### src/rtl/alu_result_fifo.sv
// alu_result_fifo: first-word-fall-through FIFO that queues ALU results
// (result, carry-out, select) for a downstream consumer.
//
// Optional feature macro: ALU_RESULT_FLAGS_EN
//   defined   -> zero/neg flags are computed at push and stored per entry
//   undefined -> no flag storage; out_zero/out_neg are tied low
//
// Handshake: a push happens on a rising edge when in_valid & in_ready; a pop
// happens on the same edge when out_valid & out_ready. in_ready depends only
// on occupancy (never on out_ready), and out_valid depends only on occupancy,
// so there is no combinational path from any input to any output.
module alu_result_fifo #(
    parameter int DEPTH = 4,
    parameter int WIDTH = 32
) (
    input  logic                     clk,
    input  logic                     rst_n,
    input  logic                     in_valid,
    input  logic [WIDTH-1:0]         in_result,
    input  logic                     in_carry,
    input  logic [1:0]               in_select,
    output logic                     in_ready,
    output logic                     out_valid,
    input  logic                     out_ready,
    output logic [WIDTH-1:0]         out_result,
    output logic                     out_carry,
    output logic [1:0]               out_select,
    output logic                     out_zero,
    output logic                     out_neg,
    output logic [$clog2(DEPTH):0]   count,
    output logic                     drop_err,
    input  logic                     clr_err
);

    localparam int PW = $clog2(DEPTH);
    localparam int CW = PW + 1;
    localparam logic [CW-1:0] FULL_COUNT = CW'(DEPTH);
    localparam logic [PW-1:0] PTR_ONE    = PW'(1);
    localparam logic [CW-1:0] CNT_ONE    = CW'(1);

    logic [WIDTH-1:0] result_mem [DEPTH];
    logic             carry_mem  [DEPTH];
    logic [1:0]       select_mem [DEPTH];

    logic [PW-1:0] wr_ptr;
    logic [PW-1:0] rd_ptr;
    logic [CW-1:0] count_q;
    logic          push;
    logic          pop;
    logic          head_zero;
    logic          head_neg;

    // Handshake qualification from occupancy only
    always_comb begin
        in_ready  = (count_q < FULL_COUNT);
        out_valid = (count_q != '0);
        push      = in_valid & in_ready;
        pop       = out_valid & out_ready;
    end

    // Entry storage; not reset because reset discards entries via the pointers
    always_ff @(posedge clk) begin
        if (push) begin
            result_mem[wr_ptr] <= in_result;
            carry_mem[wr_ptr]  <= in_carry;
            select_mem[wr_ptr] <= in_select;
        end
    end

`ifdef ALU_RESULT_FLAGS_EN
    logic zero_mem [DEPTH];
    logic neg_mem  [DEPTH];

    // Flags are derived once at push time and stored alongside the entry
    always_ff @(posedge clk) begin
        if (push) begin
            zero_mem[wr_ptr] <= (in_result == '0);
            neg_mem[wr_ptr]  <= in_result[WIDTH-1];
        end
    end

    // Head flags read straight from the read pointer
    always_comb begin
        head_zero = zero_mem[rd_ptr];
        head_neg  = neg_mem[rd_ptr];
    end
`else
    // Flag feature absent: head flags are constant zero
    always_comb begin
        head_zero = 1'b0;
        head_neg  = 1'b0;
    end
`endif

    // Pointers and occupancy; pointers wrap naturally since DEPTH is a power of two
    always_ff @(posedge clk or negedge rst_n) begin
        if (!rst_n) begin
            wr_ptr  <= '0;
            rd_ptr  <= '0;
            count_q <= '0;
        end else begin
            if (push) wr_ptr <= wr_ptr + PTR_ONE;
            if (pop)  rd_ptr <= rd_ptr + PTR_ONE;
            case ({push, pop})
                2'b10:   count_q <= count_q + CNT_ONE;
                2'b01:   count_q <= count_q - CNT_ONE;
                default: count_q <= count_q;
            endcase
        end
    end

    // Sticky refused-push flag; a drop in the same cycle beats the clear
    always_ff @(posedge clk or negedge rst_n) begin
        if (!rst_n) begin
            drop_err <= 1'b0;
        end else if (in_valid && !in_ready) begin
            drop_err <= 1'b1;
        end else if (clr_err) begin
            drop_err <= 1'b0;
        end
    end

    // Head fields fall through from the read pointer, forced to zero when empty
    always_comb begin
        count      = count_q;
        out_result = '0;
        out_carry  = 1'b0;
        out_select = 2'b00;
        out_zero   = 1'b0;
        out_neg    = 1'b0;
        if (out_valid) begin
            out_result = result_mem[rd_ptr];
            out_carry  = carry_mem[rd_ptr];
            out_select = select_mem[rd_ptr];
            out_zero   = head_zero;
            out_neg    = head_neg;
        end
    end

endmodule

### config.mk
export PLATFORM = ihp-sg13g2
export DESIGN_NAME = alu_result_fifo
export DESIGN_NICKNAME = d
export VERILOG_FILES = /design/src/rtl/alu_result_fifo.sv
export SDC_FILE = /design/constraint.sdc
export NUM_CORES = 1
export LEC_CHECK = 0
export BUFFER_PORTS_ARGS = -buffer_cell sg13g2_buf_2
export CAP_MARGIN = 20
export CELL_PAD_IN_SITES_DETAIL_PLACEMENT = 0
export CELL_PAD_IN_SITES_GLOBAL_PLACEMENT = 1
export CORE_UTILIZATION = 46
export DETAILED_ROUTE_END_ITERATION = 6
export PLACE_DENSITY_LB_ADDON = 0.1
export SLEW_MARGIN = 20
export SYNTH_ARGS = -nofsm -noshare
export SYNTH_HDL_FRONTEND = slang
export SYNTH_SLANG_ARGS = --single-unit
### constraint.sdc
create_clock -name clk -period 0.9 [get_ports clk]
set_input_delay 0.135 -clock clk [delete_from_list [all_inputs] [get_ports clk]]
set_output_delay 0.135 -clock clk [all_outputs]
set_load 0.1 [all_outputs]
==> results of run 1 <==
final timing paths:
| kind | cells past startpoint | endpoint |
|---|---|---|
| max in group asynchronous | 1 | wr_ptr[0] |
| max | 5 | out_result[28] |
| max reg2reg | 8 | result_mem[2][8] |
| min reg2reg | 1 | result_mem[1][21] |
| min in group clk | 4 | wr_ptr[0] |
| min | 1 | drop_err |
kinds of logic (layout without fill, tap and decap cells):
logic type             after synthesis  count (layout)  synth area share [%]
buffers and inverters               39             279                  5.91
other                                2             142                 0.115
XOR/XNOR                             5               5                 0.577
multiplexers                       175             175                  30.9
flip-flops                         148             148                  57.6
AND/OR/NAND/NOR                     55              55                  4.01
AO/OA/AOI/OAI                       10              10                 0.793
registers in the layout (all words and copies together) (netlist names):
register / flops
drop_err: 1
count: 3
rd_ptr: 2
carry_mem: 4
result_mem: 128
wr_ptr: 2
select_mem: 8
per-layer routing:
metal | wire [um] | share of wire (%)
Metal2 | 12200 | 55
Metal3 | 9620 | 44
Metal4 | 160 | 0.73
Metal5 | 0 | 0
cells in the mapped netlist, drive strengths merged:
| cell | instances |
|---|---|
| dfrbpq | 148 |
| mux2 | 140 |
| nor2b | 37 |
| mux4 | 35 |
| buf | 34 |
| inv | 5 |
| nor2 | 5 |
| nand2 | 4 |
| xnor2 | 4 |
| a21oi | 3 |
| a22oi | 3 |
| nor3 | 3 |
| o21ai | 3 |
| nand2b | 2 |
| nand3 | 2 |
| a21o | 1 |
| nand3b | 1 |
| or2 | 1 |
| tiehi | 1 |
| tielo | 1 |
| xor2 | 1 |
repair_timing:
action | CTS | global route
gates resized for setup | 67 | 24
hold buffers | 36 | 0
endpoints found under the setup margin | 177 | 184
setup buffers | 15 | 14
pin swaps | 3 | 6
hold endpoints to repair | 140 | 0
stage by stage:
stage	utilization, %	cells	hold WS [ns]	instance area [um2]
global route	73.8	814	0.0140	19700
finish	73.8	814	0.0405	19700
global placement	61.5	691	0.291	16500
CTS	72.6	803	0.00709	19400
floorplan	-	574	0.232	14100
detailed placement	61.5	691	0.295	16500
area by class of cell:
type | count | area [um2] | share of cell area, %
Sequential cell | 148 | 7260 | 36.8
Timing Repair Buffer | 213 | 5100 | 25.8
Multi-Input combinational cell | 245 | 4730 | 23.9
Clock buffer | 49 | 1500 | 7.62
Tie cell | 142 | 1030 | 5.22
Clock inverter | 12 | 65.3 | 0.331
Inverter | 5 | 52.6 | 0.267
==> flow_summary.json, run 1 <==
{
  "endpoint_kind": "output port",
  "reg2reg_from": "count[2]",
  "pin_count": 83,
  "clock.fmax_mhz": 730,
  "synth_area_leaders": "dfrbpq_1 (58%), mux2_1 (19%), mux4_1 (11%)",
  "finalHoldViolations": 0,
  "setup_violations": 182,
  "grt_max_degree": 17,
  "metal4_usage_pct": 0,
  "slowest_stage": "mux4_1",
  "drv_fanout": 1,
  "drv_cap": 0,
  "die-area_um2": 40100,
  "overflow": 0,
  "path_max_fanout": 7,
  "grt_pass1_vias": 4958,
  "use_metal2_pct": 18.6,
  "vias_per_cell": 5.26,
  "syn_inst": 434,
  "grt_antenna_before_repair": 0,
  "hpwl_mm": 15.7,
  "slowest_delay_ns": 0.22,
  "place_ws_ns": -0.194,
  "slew_headroom_pct": 93.1,
  "die_h_um": 200,
  "drc": 0,
  "num_rows": 43,
  "place.gp.congestion": 0.486,
  "core_area_um2": 26800,
  "layout.cells.most_common_list": "dfrbpq_1 (143), tiehi (140), mux2_1 (130), buf_16 (86), buf_8 (62)",
  "antenna_cells": 0,
  "crit_chain": "buf_16 -> buf_1 -> mux4_1 -> nor2b_2 -> buf_16",
  "violations": "max-fanout violations, negative setup slack",
  "htree_levels": 5,
  "port_buffers": 80,
  "cts_buffers": 49,
  "initial_core_util_pct": 47.0,
  "firstDrtPassIters": 4,
  "tightest_slew_ns": 0.174,
  "holdCritPathClass": "in2async",
  "area_delta_synth_final_pct": 56.9,
  "ys_seq_area_share_pct": 57.6,
  "vias": 4285,
  "crit_arrival_ns": 1.23,
  "final_common_cell": "dfrbpq_1",
  "grt_use_total_pct": 7.53,
  "clk_latency_ns": 0.37,
  "critPathTopFamily": "buffers and inverters",
  "synth_top_area_cell": "dfrbpq_1",
  "ant_nets": 0,
  "drive_gt1_share_pct": 31.6,
  "synth.avg_cell_area_um2": 29.0,
  "gr-max-usage-layer": "Metal2",
  "synth.cell_area_um2": 12600,
  "clock_sinks": 148,
  "ys_types": 30,
  "first_iter_violations": 151,
  "rsz0062_at_grt": "yes",
  "final_max_slew_viol_count": 0,
  "critPathKind": "reg2out",
  "setup_ws_ns": -0.469,
  "wl_per_cell_um": 27.0,
  "taps": 0,
  "crit_top_cell": "buf_16",
  "clock_skew_ns": 0.00659,
  "ys_ff_latch": 148,
  "drt-total-wl_mm": 22.0,
  "period_minus_slack_ns": 1.37,
  "netlist.area_leader.share_pct": 57.6,
  "grt_pass1_wl_mm": 34.2,
  "synth_warnings": 1,
  "timing.critical_path.buf_inv": 3,
  "clk_pin_slew_ns": 0.03,
  "startpoint": "rd_ptr[0]",
  "final.period_utilization_pct": 152,
  "cts_tree": "built",
  "startpoint_type": "register",
  "required_ns": 0.76,
  "fin_setup_tns_ns": -35.49,
  "groute.layer.metal3.usage_pct": 12.2,
  "die_x_um": 200,
  "nets": 844,
  "fillers": 1016,
  "status": "finished, violations left",
  "clockBufferDepth": 3,
  "worst-r2r-setup-slack_ns": -0.21,
  "cts-root-buf": "buf_8"
}
Power of run 1 is left out: the tool's default activity adds up to more than one toggle a clock period on the data nets, which glitch-free logic cannot reach.
==> inputs of run 2 (changes only) <==
--- a/config.mk
+++ b/config.mk
@@ -5,7 +5,7 @@
 export SDC_FILE = /design/constraint.sdc
 export NUM_CORES = 1
 export LEC_CHECK = 0
-export BUFFER_PORTS_ARGS = -buffer_cell sg13g2_buf_2
+export BUFFER_PORTS_ARGS = -buffer_cell sg13g2_buf_4
 export CAP_MARGIN = 20
 export CELL_PAD_IN_SITES_DETAIL_PLACEMENT = 0
 export CELL_PAD_IN_SITES_GLOBAL_PLACEMENT = 1
==> flow_summary.json, run 2 (synthesis results as in run 1) <==
{
  "status": "finished, violations left",
  "violations": "max-fanout violations, negative setup slack",
  "path_max_fanout": 8,
  "taps": 0,
  "clk_latency_ns": 0.37,
  "final_max_slew_viol_count": 0,
  "drive_gt1_share_pct": 32.2,
  "cts-root-buf": "buf_8",
  "cts_tree": "built",
  "first_iter_violations": 112,
  "clock.fmax_mhz": 722,
  "slowest_delay_ns": 0.23,
  "regMostFlops": "result_mem",
  "cts_buffers": 49,
  "finalHoldViolations": 0,
  "period_minus_slack_ns": 1.38,
  "grt_max_degree": 17,
  "largest_reg_flops": 128,
  "crit_top_cell": "buf_16",
  "setup_ws_ns": -0.485,
  "hpwl_mm": 16.0,
  "initial_core_util_pct": 47.0,
  "place.gp.congestion": 0.475,
  "antenna_cells": 0,
  "critPathTopFamily": "buffers and inverters",
  "firstDrtPassIters": 4,
  "tightest_slew_ns": 0.177,
  "grt_pass1_vias": 5015,
  "clockBufferDepth": 3,
  "holdCritPathClass": "in2reg",
  "vias_per_cell": 5.28,
  "grt_use_total_pct": 7.81,
  "pin_count": 83,
  "fillers": 1050,
  "wl_per_cell_um": 27.9,
  "clk_pin_slew_ns": 0.03,
  "core_area_um2": 26800,
  "drc": 0,
  "layout.cells.most_common_list": "dfrbpq_1 (144), tiehi (140), mux2_1 (130), buf_8 (106), buf_16 (51)",
  "port_buffers": 80,
  "rsz0062_at_grt": "yes",
  "startpoint_type": "register",
  "nets": 841,
  "grt_pass1_wl_mm": 35.4,
  "reg_top3": "result_mem x128, select_mem x8, carry_mem x4",
  "critPathKind": "reg2out",
  "htree_levels": 5,
  "overflow": 0,
  "final_util_pct": 72.2,
  "ant_nets": 0,
  "endpoint_kind": "output port",
  "slowest_stage": "dfrbpq_2",
  "crit_arrival_ns": 1.25,
  "crit_chain": "buf_16 -> buf_16 -> mux4_1 -> nor2b_2 -> buf_8",
  "setup_violations": 180,
  "clock_skew_ns": 0.00416,
  "required_ns": 0.76,
  "timing.critical_path.buf_inv": 3,
  "drv_cap": 0,
  "final_common_cell": "dfrbpq_1",
  "drv_fanout": 1,
  "num_rows": 43,
  "area_delta_synth_final_pct": 53.7,
  "die-area_um2": 40100,
  "die_x_um": 200,
  "final.period_utilization_pct": 154,
  "die_h_um": 200,
  "clock_sinks": 148,
  "grt_antenna_before_repair": 0,
  "drt-total-wl_mm": 22.6,
  "vias": 4282,
  "slew_headroom_pct": 92.9
}
[run 2: cell count changes in the layout (fill, tap and decap cells not counted), moves of 2 or more]
cell	delta
buf_2	-45
buf_8	+44
buf_4	+41
buf_16	-35
buf_1	-10
dlygate4sd3_1	+2
[run 2: final timing paths]
| check | cells after the start | start | slack (ns) | end |
|---|---|---|---|---|
| worst min-delay path | 4 | in_valid | 0.09 | wr_ptr[0] |
| min in group asynchronous | 2 | rst_n | 0.36 | count[2] |
| worst max-delay path | 5 | rd_ptr[0] | -0.48 | out_result[22] |
| worst min register to register | 1 | select_mem[2][0] | 0.32 | select_mem[2][0] |
| worst max register to register | 8 | count[2] | -0.18 | result_mem[2][1] |
| max in group asynchronous | 2 | rst_n | 0.51 | rd_ptr[0] |
[run 2: metal layers]
metal | vias up | routed length, um | GRT usage (%)
Metal5 | - | 0 | 0
Metal4 | 0 | 123 | 0
Metal3 | 20 | 9680 | 12.4
Metal2 | 1923 | 12800 | 19.5
Metal1 | 2339 | - | -
[run 2: worst reg2reg max path: stages, from the launching register on]
cell and delay (ns):
dfrbpq_2 0.20, buf_8 0.09, buf_16 0.07, inv_8 0.03
nand2_2 0.07, nor3_2 0.10, buf_8 0.14, buf_16 0.10
mux2_1 0.16
[run 2: area by class of cell]
type | instances | area, um2 | share of cell area [%]
Clock inverter | 12 | 65.3 | 0.338
Timing Repair Buffer | 210 | 4700 | 24.3
Multi-Input combinational cell | 245 | 4730 | 24.4
Inverter | 5 | 52.6 | 0.272
Sequential cell | 148 | 7260 | 37.5
Tie cell | 142 | 1030 | 5.33
Clock buffer | 49 | 1500 | 7.78
[run 2: per-stage QoR]
stage	hold slack (ns)	std cells	setup WS (ns)	setup TNS [ns]	instance area (um2)
after floorplan	0.232	574	-0.269	-33.19	14100
after global placement	0.294	692	-0.172	-17.15	15600
after detailed placement	0.307	692	-0.187	-18.77	15600
after CTS	0.0759	807	-0.515	-47.04	19100
after global routing	0.0923	811	-0.552	-49.83	19300
final	0.0941	811	-0.485	-36.86	19300
[run 2: repair_timing]
action / CTS / global route
resized for setup: 95 / 26
hold endpoints to repair: 150 / 0
pin swaps: 7 / 6
setup buffers: 16 / 7
hold buffers: 38 / 0
endpoints found under the setup margin: 176 / 184
Power of run 2 is left out for the same reason.
==> inputs of run 3 (changes only) <==
==> constraint.sdc (replaced) <==
create_clock -name clk -period 0.9 [get_ports clk]
set_input_delay 0.27 -clock clk [delete_from_list [all_inputs] [get_ports clk]]
set_output_delay 0.27 -clock clk [all_outputs]
set_load 0.1 [all_outputs]
==> flow_summary.json, run 3 (synthesis results as in run 1) <==
{
  "firstDrtPassIters": 6,
  "reg_top3": "result_mem x128, select_mem x8, carry_mem x4",
  "required_ns": 0.63,
  "rsz0062_at_grt": "yes",
  "cts_buffers": 49,
  "crit_chain": "buf_16 -> buf_1 -> mux4_1 -> nor2b_2 -> buf_8",
  "startpoint_type": "register",
  "regMostFlops": "result_mem",
  "cts_tree": "built",
  "clockBufferDepth": 3,
  "hold_start": "in_result[9]",
  "largest_reg_flops": 128,
  "num_rows": 43,
  "hpwl_mm": 16.4,
  "grt_antenna_before_repair": 0,
  "core_area_um2": 26800,
  "clock.fmax_mhz": 664,
  "worstHoldPathCells": 2,
  "cts-root-buf": "buf_8",
  "taps": 0,
  "grt_max_degree": 17,
  "final.period_utilization_pct": 167,
  "drt-total-wl_mm": 22.3,
  "multi_input_area_um2": 4720,
  "placed_area_um2": 15900,
  "initial_core_util_pct": 47.0,
  "regArea_um2": 7260,
  "hold_path_end": "result_mem[3][9]",
  "vias": 4210,
  "finalHoldViolations": 0,
  "layout.cells.most_common_list": "dfrbpq_1 (142), tiehi (140), mux2_1 (130), buf_8 (104), buf_1 (57)",
  "drive_gt1_share_pct": 32.7,
  "violations": "max-fanout violations, negative setup slack",
  "holdCritPathClass": "in2reg",
  "htree_levels": 5,
  "crit-reg2reg-capture": "select_mem[1][1]",
  "worst-r2r-setup-slack_ns": -0.26,
  "nets": 843,
  "tightest_slew_ns": 0.188,
  "postCtsHoldBufs": 0,
  "reg2reg_from": "count[2]",
  "die_h_um": 200,
  "path_max_fanout": 8,
  "antenna_cells": 0,
  "crit_arrival_ns": 1.24,
  "r2r_cells": 9,
  "fillers": 1086,
  "drv_fanout": 1,
  "ant_nets": 0,
  "port_buffers": 80,
  "place.gp.congestion": 0.486,
  "overflow": 0,
  "critPathKind": "reg2out",
  "drc": 0,
  "grt_use_total_pct": 7.68,
  "final_max_slew_viol_count": 0,
  "slew_headroom_pct": 92.5,
  "vias_per_cell": 5.18,
  "die_x_um": 200,
  "slowest_delay_ns": 0.23,
  "final_common_cell": "dfrbpq_1",
  "period_minus_slack_ns": 1.51,
  "clk_pin_slew_ns": 0.03,
  "setup_violations": 181,
  "setup_ws_ns": -0.605,
  "clock_skew_ns": 0.00423,
  "fin_area_um2": 18800,
  "first_iter_violations": 140,
  "wl_per_cell_um": 27.4,
  "area_delta_synth_final_pct": 49.3,
  "clock_sinks": 148,
  "grt_pass1_wl_mm": 34.9,
  "status": "finished, violations left",
  "timing.critical_path.buf_inv": 3,
  "die-area_um2": 40100,
  "pin_count": 83,
  "endpoint_kind": "output port",
  "slowest_stage": "dfrbpq_2",
  "drv_cap": 0,
  "clk_latency_ns": 0.37,
  "grt_pass1_vias": 4942,
  "final_util_pct": 70.2,
  "critPathTopFamily": "buffers and inverters"
}
[run 3: changes by cell type in the layout (fill, tap and decap cells not counted), moves of 2 or more]
cell / before / now
buf_1: 21 / 57
buf_16: 51 / 45
buf_2: 2 / 9
buf_4: 41 / 46
buf_8: 106 / 104
dfrbpq_1: 144 / 142
dfrbpq_2: 4 / 6
dlygate4sd3_1: 38 / 0
[run 3: worst max path at each step]
stage / slack (ns) / depth (start not counted) / to / startpoint
2_1_floorplan: -0.40 / 5 / out_result[10] / count[0]
3_3_place_gp: -0.28 / 6 / result_mem[2][16] / in_valid
3_5_place_dp: -0.31 / 6 / result_mem[0][18] / in_valid
4_1_cts: -0.62 / 5 / out_carry / rd_ptr[0]
5_1_grt: -0.67 / 5 / out_result[0] / rd_ptr[0]
6_report: -0.61 / 5 / out_result[14] / rd_ptr[0]
[run 3: routing by layer]
layer	GRT usage, %	wire, um	vias to the layer above
Metal4	0	39	0
Metal2	18.5	12200	1858
Metal3	12.7	10000	12
Metal5	0	0	-
Metal1	-	-	2340
[run 3: repair_timing]
action                     in CTS  in global routing
setup endpoints to repair     183                184
pin swaps                       3                  6
gates resized for setup       104                 22
setup buffers                   9                 14
[run 3: metrics by stage]
step	setup TNS [ns]	setup slack [ns]	std cells	hold WS [ns]
after global placement	-43.18	-0.277	733	0.291
after global routing	-64.87	-0.666	813	0.0764
after CTS	-45.82	-0.622	802	0.0804
after detailed placement	-43.79	-0.306	733	0.310
final	-52.20	-0.605	813	0.104
after floorplan	-44.66	-0.399	574	0.287
[run 3: cell type report]
cell class	count	area share (%)
clock buffer	49	8.01
clock inverter	12	0.348
inverter	5	0.242
multi-input combinational	245	25.1
sequential	148	38.7
tie	142	5.49
timing repair buffer	212	22.1
[run 3: worst register-to-register path, stage delays in order, from the launching register on]
cell      delay [ns]
dfrbpq_2        0.19
buf_2           0.08
buf_8           0.08
buf_8           0.07
nor2b_2         0.06
nand2_2         0.08
nor2_2          0.11
buf_8           0.12
buf_1           0.08
mux2_2          0.17
Power of run 3 is left out for the same reason.
